===== config.mk =====
export PLATFORM = ihp-sg13g2
export DESIGN_NAME = markov_table_merge
export DESIGN_NICKNAME = d
export VERILOG_FILES = /design/src/rtl/markov_table_merge.sv
export SDC_FILE = /design/constraint.sdc
export NUM_CORES = 1
export LEC_CHECK = 0
export BUFFER_PORTS_ARGS = -buffer_cell sg13g2_buf_2
export CORE_ASPECT_RATIO = 1.25
export CORE_UTILIZATION = 40
export CTS_CLUSTER_SIZE = 5
export DETAILED_ROUTE_END_ITERATION = 8
export SKIP_CTS_REPAIR_TIMING = 1
export SYNTH_ARGS = -nofsm -noshare
export SYNTH_HDL_FRONTEND = slang
export SYNTH_SLANG_ARGS = --single-unit

===== constraint.sdc =====
create_clock -name clk -period 2.8 [get_ports clk]
set_input_delay 0.42 -clock clk [delete_from_list [all_inputs] [get_ports clk]]
set_output_delay 0.42 -clock clk [all_outputs]
set_load 0.01 [all_outputs]

===== src/rtl/markov_table_merge.sv =====
// Merge engine for Markov chain tables: folds a stream of (key, count) entries
// into one table, summing counts of equal keys with saturation.
//
// state  | meaning
// IDLE   | after reset, waiting for start
// ACCEPT | ready for the next entry
// SEARCH | comparing the latched entry against one row per cycle
// DONE   | merge finished, table stable until the next start
module markov_table_merge #(
    parameter int SEQ_W = 24,
    parameter int CNT_W = 4,
    parameter int DEPTH = 16,
    parameter int AW    = $clog2(DEPTH),
    parameter int UW    = $clog2(DEPTH + 1)
) (
    input  logic             clk,
    input  logic             reset,
    input  logic             start,
    input  logic             in_valid,
    output logic             in_ready,
    input  logic [SEQ_W-1:0] in_key,
    input  logic [CNT_W-1:0] in_cnt,
    input  logic             in_last,
    output logic             done,
    output logic [UW-1:0]    used,
    output logic             overflow,
    output logic             saturated,
    input  logic [AW-1:0]    rd_addr,
    output logic [SEQ_W-1:0] rd_key,
    output logic [CNT_W-1:0] rd_cnt
);

    typedef enum logic [1:0] {IDLE, ACCEPT, SEARCH, DONE} state_t;

    state_t state, state_nxt;

    logic [SEQ_W-1:0] row_key [DEPTH];
    logic [CNT_W-1:0] row_cnt [DEPTH];

    logic [SEQ_W-1:0] lkey;
    logic [CNT_W-1:0] lcnt;
    logic             llast;
    logic [UW-1:0]    idx;

    logic [AW-1:0]    idx_a;
    logic [AW-1:0]    used_a;
    logic             in_range;
    logic             hit;
    logic             room;
    logic             accept_hs;
    logic             search_end;
    logic [CNT_W:0]   sum;

    assign idx_a      = idx[AW-1:0];
    assign used_a     = used[AW-1:0];
    assign in_range   = idx < used;
    assign hit        = in_range && (row_key[idx_a] == lkey);
    assign room       = used < UW'(DEPTH);
    assign sum        = {1'b0, row_cnt[idx_a]} + {1'b0, lcnt};
    assign accept_hs  = (state == ACCEPT) && in_valid;
    assign search_end = (state == SEARCH) && (hit || !in_range);

    assign in_ready = (state == ACCEPT);
    assign done     = (state == DONE);

    always_ff @(posedge clk or negedge reset) begin
        if (!reset) begin
            state <= IDLE;
        end else begin
            state <= state_nxt;
        end
    end

    always_comb begin
        state_nxt = state;
        if (start) begin
            state_nxt = ACCEPT;
        end else begin
            case (state)
                IDLE: state_nxt = IDLE;
                ACCEPT: begin
                    if (in_valid) begin
                        if (in_cnt == '0) begin
                            state_nxt = in_last ? DONE : ACCEPT;
                        end else begin
                            state_nxt = SEARCH;
                        end
                    end
                end
                SEARCH: begin
                    if (search_end) begin
                        state_nxt = llast ? DONE : ACCEPT;
                    end
                end
                DONE:    state_nxt = DONE;
                default: state_nxt = IDLE;
            endcase
        end
    end

    // Table rows beyond 'used' are stale after a start; they are never cleared.
    always_ff @(posedge clk or negedge reset) begin
        if (!reset) begin
            used      <= '0;
            overflow  <= 1'b0;
            saturated <= 1'b0;
            idx       <= '0;
            lkey      <= '0;
            lcnt      <= '0;
            llast     <= 1'b0;
            for (int i = 0; i < DEPTH; i++) begin
                row_key[i] <= '0;
                row_cnt[i] <= '0;
            end
        end else if (start) begin
            used      <= '0;
            overflow  <= 1'b0;
            saturated <= 1'b0;
            idx       <= '0;
        end else begin
            if (accept_hs) begin
                lkey  <= in_key;
                lcnt  <= in_cnt;
                llast <= in_last;
                idx   <= '0;
            end
            if (state == SEARCH) begin
                if (hit) begin
                    row_cnt[idx_a] <= sum[CNT_W] ? '1 : sum[CNT_W-1:0];
                    if (sum[CNT_W]) begin
                        saturated <= 1'b1;
                    end
                end else if (in_range) begin
                    idx <= idx + UW'(1);
                end else if (room) begin
                    row_key[used_a] <= lkey;
                    row_cnt[used_a] <= lcnt;
                    used            <= used + UW'(1);
                end else begin
                    overflow <= 1'b1;
                end
            end
        end
    end

    // Registered read port; rows at or beyond 'used' read as empty.
    always_ff @(posedge clk or negedge reset) begin
        if (!reset) begin
            rd_key <= '0;
            rd_cnt <= '0;
        end else if (UW'(rd_addr) < used) begin
            rd_key <= row_key[rd_addr];
            rd_cnt <= row_cnt[rd_addr];
        end else begin
            rd_key <= '0;
            rd_cnt <= '0;
        end
    end

endmodule


==> results of run 1 <==
-- sequential cells by signal (all words and copies together), names as in the netlist, 2 cells and up --
name / cells
row_cnt: 64
state: 2
row_key: 384
rd_key: 24
lcnt: 4
idx: 5
lkey: 24
rd_cnt: 4
used: 5
-- where the power goes --
part	switching, mW	total (mW)	internal (mW)
combinational	1.25	2.29	1.05
sequential	0.281	10.8	10.5
clock	2.74	9.40	6.66
-- cell type report --
class | count | share of cell area
flip-flops and latches | 519 | 0.415
multi-input cells | 1486 | 0.411
repair buffers | 515 | 0.0761
inverters | 33 | 0.00299
clock inverters | 1 | 0.0000888
clock buffers | 129 | 0.0954
-- cell usage in the layout, fill, tap and decap left out, types with 11 or more instances in the layout --
cell type	instances
a22oi_1	28
mux2_1	478
xnor2_1	23
nand2_1	113
mux4_1	239
inv_1	32
nor3_1	20
a21oi_1	50
a21o_1	40
o21ai_1	44
buf_1	310
dfrbpq_1	519
nor2b_1	48
or2_1	11
nand3b_1	34
a221oi_1	18
buf_8	29
buf_4	18
and2_1	40
nand4_1	52
nor4_1	11
buf_16	130
buf_2	157
nand2b_1	71
nand3_1	44
nor2_1	94
-- worst min-delay path by stage --
stage | end | slack, ns | from
3_5_place_dp | overflow$_DFFE_PN0P_ | 0.28 | overflow$_DFFE_PN0P_
6_report | lcnt[1]$_DFFE_PN0P_ | 0.26 | in_cnt[1]
2_1_floorplan | row_key[16]$_DFFE_PN0P_ | 0.27 | row_key[16]$_DFFE_PN0P_
5_1_grt | lkey[15]$_DFFE_PN0P_ | 0.18 | in_key[15]
4_1_cts | lkey[14]$_DFFE_PN0P_ | 0.19 | in_key[14]
3_3_place_gp | overflow$_DFFE_PN0P_ | 0.28 | overflow$_DFFE_PN0P_
-- per-layer routing --
metal	part of all wire	vias up	wire, µm	global-route usage
Metal5	0.0021	-	269	0
Metal4	0.053	29	6930	0.00593
Metal3	0.44	904	56800	0.160
Metal2	0.51	10800	66300	0.257
Metal1	-	9945	-	-
-- worst max-delay path, cell delays in order (launching register included) --
cell and delay [ns]:
dfrbpq_1 0.20, buf_2 0.16, buf_8 0.12, buf_2 0.14
buf_1 0.14, mux2_1 0.18, a22oi_1 0.16, nor2_1 0.10
a22oi_1 0.11, a21o_1 0.17, and4_1 0.15, nand4_1 0.12
nor4_2 0.20, buf_8 0.14, buf_1 0.14, buf_1 0.15
nand4_1 0.14, nand3b_1 0.08
-- cells by family (layout without fill, tap and decap cells) --
logic type,Yosys count,in the layout,synth area share
multiplexers,717,717,0.331
AND/OR/NAND/NOR,557,557,0.0930
flip-flops,519,519,0.474
buffers and inverters,296,678,0.0572
AO/OA/AOI/OAI,181,181,0.0362
XOR/XNOR,31,31,0.00839
==> reports/metrics.cfg, run 1 <==
[run_status]
status=finished with violations
violations=max-fanout violations

[placement]
place_ws_ns=0.0729
dpl.cell_count=2550
gp_congestion=0.555
place_hpwl_um=97800
port_buffers=73
place_area_um2=55400

[timing]
slew_viol_final=0
rsz0062_at_grt=no
min_period_ns=2.72
worst_pin_slew_ns=0.596
worst_slack_ns=0.0756
setup_viol=0
max_freq_ghz=0.367
clock_skew_ns=0.0101
drv_fanout=1
max_slew_margin=0.762
hold_slack_ns=0.256
finalSetupTns_ns=0
period_share=0.973
hold_viol=0

[setup_path]
crit_end=row_cnt[37]$_DFFE_PN0P_
path_class=reg -> reg
critPathArrivalTime_ns=2.94
critPathLaunch=idx[0]$_DFF_PN0_
worst_setup_path_end_kind=register
cp_max_fo=8
reg2reg_setup_slack_ns=0.08
required_ns=3.02
rr_worst_depth=17
worstReg2RegStart=idx[0]$_DFF_PN0_
cp-start-kind=register
worstReg2RegEnd=row_cnt[37]$_DFFE_PN0P_

[clocking]
cts_inserted_buffers=121
cts_sinks=519
h-tree-depth=4
clockBufferDepth=3
clk_latency_ns=0.35
cts_root_buf=buf_16
clkTransAtPathRegs_ns=0.02
cts_tree=built

[drt]
wl_um=130000
vias_per_cell=8.08
wl_per_cell_um=48.6
detail-route-antenna-nets=0
dr.pass1.iters=5
vias=21700
drcViolationCount=0
drt_iter0_drc=1526

[grt]
grt_pass1_vias=21900
grt_start_max_net_pins=17
track_usage=0.103
grt-ovfl-total=0
antenna_found_initial=1
grt_pass1_wl_um=187000

[layout]
nNetsFinal=2713
layout-drive-gt1-share=0.129
multi_input_area_um2=25200
regArea_um2=25400
diodes=0
layout.cells.non_filler=2683
area_delta_synth_final_pct=14.3
final_area_um2=61300
fillerInstances=7130
final_util=0.464

[logic_synthesis]
synth-main-ff-cell=dfrbpq_1
yosysWarnings=1
synth_commonest_cells=519 x dfrbpq_1, 478 x mux2_1, 239 x mux4_1, 136 x buf_1, 113 x nand2_1
synthTopCellsByArea=dfrbpq_1 47%, mux4_1 17%, mux2_1 16%, buf_1 1.8%, buf_8 1.5%
syn_area_per_cell_um2=23.3
synth_area_um2=53700
synth_nets=2338
synth_top_area_cell=dfrbpq_1
ys_seq_area_frac=0.474
yosysTopAreaCellShare=0.474
postSynthRegisterBits=519
ys_types=37
yosysMostFrequentCell=dfrbpq_1
synth_cells=2301

[pwr]
leakage_nw=4910
power.total_mw=22.5
ir_drop_uv=12900
p_per_area_nw_per_um2=367

[min_path]
hold_depth=3
hp-class=in -> reg

[floorplan]
dieArea_um2=161000
core_area_um2=132000
start_util=0.406
rows=107
ios=74
die_w_um=363
die_height_um=444
n_tap_cell=0

[run]
maxCapViolations=0

Power figures use the tool's default switching activity.
==> inputs of run 2 (changes only) <==
CTS_BUF_LIST = sg13g2_buf_4 sg13g2_buf_8   (was unset)
==> reports/metrics.cfg, run 2 (synthesis gave the netlist of run 1 again) <==
[clocking]
cts_sinks=519  ; unchanged
clk_latency_ns=0.38  ; was 0.35 ns
cts_tree=built  ; unchanged
clkTransAtPathRegs_ns=0.03  ; was 0.02 ns
h-tree-depth=4  ; unchanged
cts_root_buf=buf_8  ; was buf_16
cts_inserted_buffers=121  ; unchanged
clockBufferDepth=3  ; unchanged

[drt]
drcViolationCount=0  ; unchanged
vias=21500  ; was 21,700
wl_um=130000  ; about the same
drt_iter0_drc=1515  ; was 1,526
dr.pass1.iters=7  ; was 5
wl_per_cell_um=48.4  ; was 48.6 µm
vias_per_cell=8.02  ; was 8.08
detail-route-antenna-nets=0  ; unchanged

[floorplan]
die_w_um=363  ; unchanged
n_tap_cell=0  ; unchanged
die_height_um=444  ; unchanged
ios=74  ; unchanged
dieArea_um2=161000  ; unchanged
start_util=0.406  ; unchanged
core_area_um2=132000  ; unchanged
rows=107  ; unchanged

[setup_path]
required_ns=3.05  ; was 3.02 ns
path_class=reg -> reg  ; unchanged
cp_max_fo=8  ; unchanged
rr_worst_depth=13  ; was 17
worst_setup_path_end_kind=register  ; unchanged
critPathArrivalTime_ns=2.94  ; about the same
cp-start-kind=register  ; unchanged

[layout]
nNetsFinal=2713  ; unchanged
layout_commonest_cell=dfrbpq_1  ; unchanged
final_area_um2=58500  ; was 61,300 µm²
area_delta_synth_final_pct=9.05  ; was 14.3%
diodes=0  ; unchanged
top_register=row_key  ; unchanged
layout-drive-gt1-share=0.128  ; was 0.129
fillerInstances=7370  ; was 7,130
layout.cells.most_common_list=519 x dfrbpq_1, 478 x mux2_1, 311 x buf_1, 239 x mux4_1, 158 x buf_8  ; was 519 x dfrbpq_1, 478 x mux2_1, 310 x buf_1, 239 x mux4_1, 157 x buf_2
reg.largest.list=row_key (384), row_cnt (64)  ; unchanged
layout.cells.non_filler=2683  ; unchanged
largest_reg_flops=384  ; unchanged

[run_status]
violations=max-fanout violations  ; unchanged
status=finished with violations  ; unchanged

[timing]
hold_viol=0  ; unchanged
drv_fanout=1  ; unchanged
setup_viol=0  ; unchanged
finalSetupTns_ns=0  ; unchanged
worst_pin_slew_ns=0.601  ; was 0.596 ns
rsz0062_at_grt=no  ; unchanged
max_slew_margin=0.760  ; was 0.762
period_share=0.958  ; was 0.973
clock_skew_ns=0.0139  ; was 0.0101 ns
max_freq_ghz=0.373  ; was 0.367 GHz
min_period_ns=2.68  ; was 2.72 ns
slew_viol_final=0  ; unchanged

[grt]
track_usage=0.103  ; about the same
grt_pass1_wl_um=187000  ; about the same
grt_pass1_vias=21900  ; about the same
antenna_found_initial=1  ; unchanged
grt_start_max_net_pins=17  ; unchanged
grt-ovfl-total=0  ; unchanged

[min_path]
hold_depth=3  ; unchanged
hp-class=in -> reg  ; unchanged

[pwr]
leakage_nw=5000  ; was 4910 nW
p_per_area_nw_per_um2=318  ; was 367 nW/µm²
ir_drop_uv=11000  ; was 12,900 µV

[placement]
port_buffers=73  ; unchanged
place_hpwl_um=97800  ; unchanged
gp_congestion=0.555  ; unchanged
dpl.cell_count=2550  ; unchanged
place_area_um2=55400  ; unchanged

[run]
maxCapViolations=0  ; unchanged

## run 2: final cells by class
| type | count | area [µm²] | area share |
|---|---|---|---|
| flip-flops and latches | 519 | 25400 | 0.435 |
| clock inverters | 1 | 5.44 | 0.0000930 |
| repair buffers | 515 | 4670 | 0.0798 |
| inverters | 33 | 183 | 0.00313 |
| multi-input cells | 1486 | 25200 | 0.430 |
| clock buffers | 129 | 3040 | 0.0520 |
## run 2: stage by stage
step	util	setup slack, ns	hold slack [ns]	power, mW
2_1_floorplan	-	0.750	0.272	12.3
3_3_place_gp	0.419	0.0814	0.280	13.0
3_5_place_dp	0.419	0.0729	0.284	13.1
4_1_cts	0.442	0.0432	0.169	18.5
5_1_grt	0.443	0.000736	0.149	19.1
6_report	0.443	0.116	0.219	18.6
## run 2: worst max-delay path, stage by stage (launching register included)
cell and delay [ns]:
dfrbpq_1 0.22, buf_8 0.11, buf_8 0.10, nor2b_1 0.10, a21oi_1 0.05, o21ai_1 0.21
a221oi_1 0.16, buf_1 0.13, nor4_2 0.14, nor2b_2 0.23, buf_1 0.20, and2_1 0.41
buf_2 0.29, mux2_1 0.21
## run 2: power breakdown
part	internal, mW	switching (mW)
sequential	10.5	0.283
combinational	1.05	1.24
clock	3.36	2.16
## run 2: worst paths after layout
kind | startpoint | end | slack, ns
setup reg to reg | idx[1]$_DFF_PN0_ | row_key[340]$_DFFE_PN0P_ | 0.12
hold / removal | in_cnt[1] | lcnt[1]$_DFFE_PN0P_ | 0.22
min in group asynchronous | reset | row_cnt[41]$_DFFE_PN0P_ | 0.58
setup / recovery | idx[1]$_DFF_PN0_ | row_key[340]$_DFFE_PN0P_ | 0.12
hold reg to reg | saturated$_DFFE_PN0P_ | saturated$_DFFE_PN0P_ | 0.29
max in group asynchronous | reset | row_key[347]$_DFFE_PN0P_ | 1.53
## run 2: metal layers
layer	global-route usage	wire length (µm)	part of all wire
Metal4	0.00616	7220	0.056
Metal3	0.160	56600	0.44
Metal5	0	143	0.0011
Metal2	0.256	65900	0.51
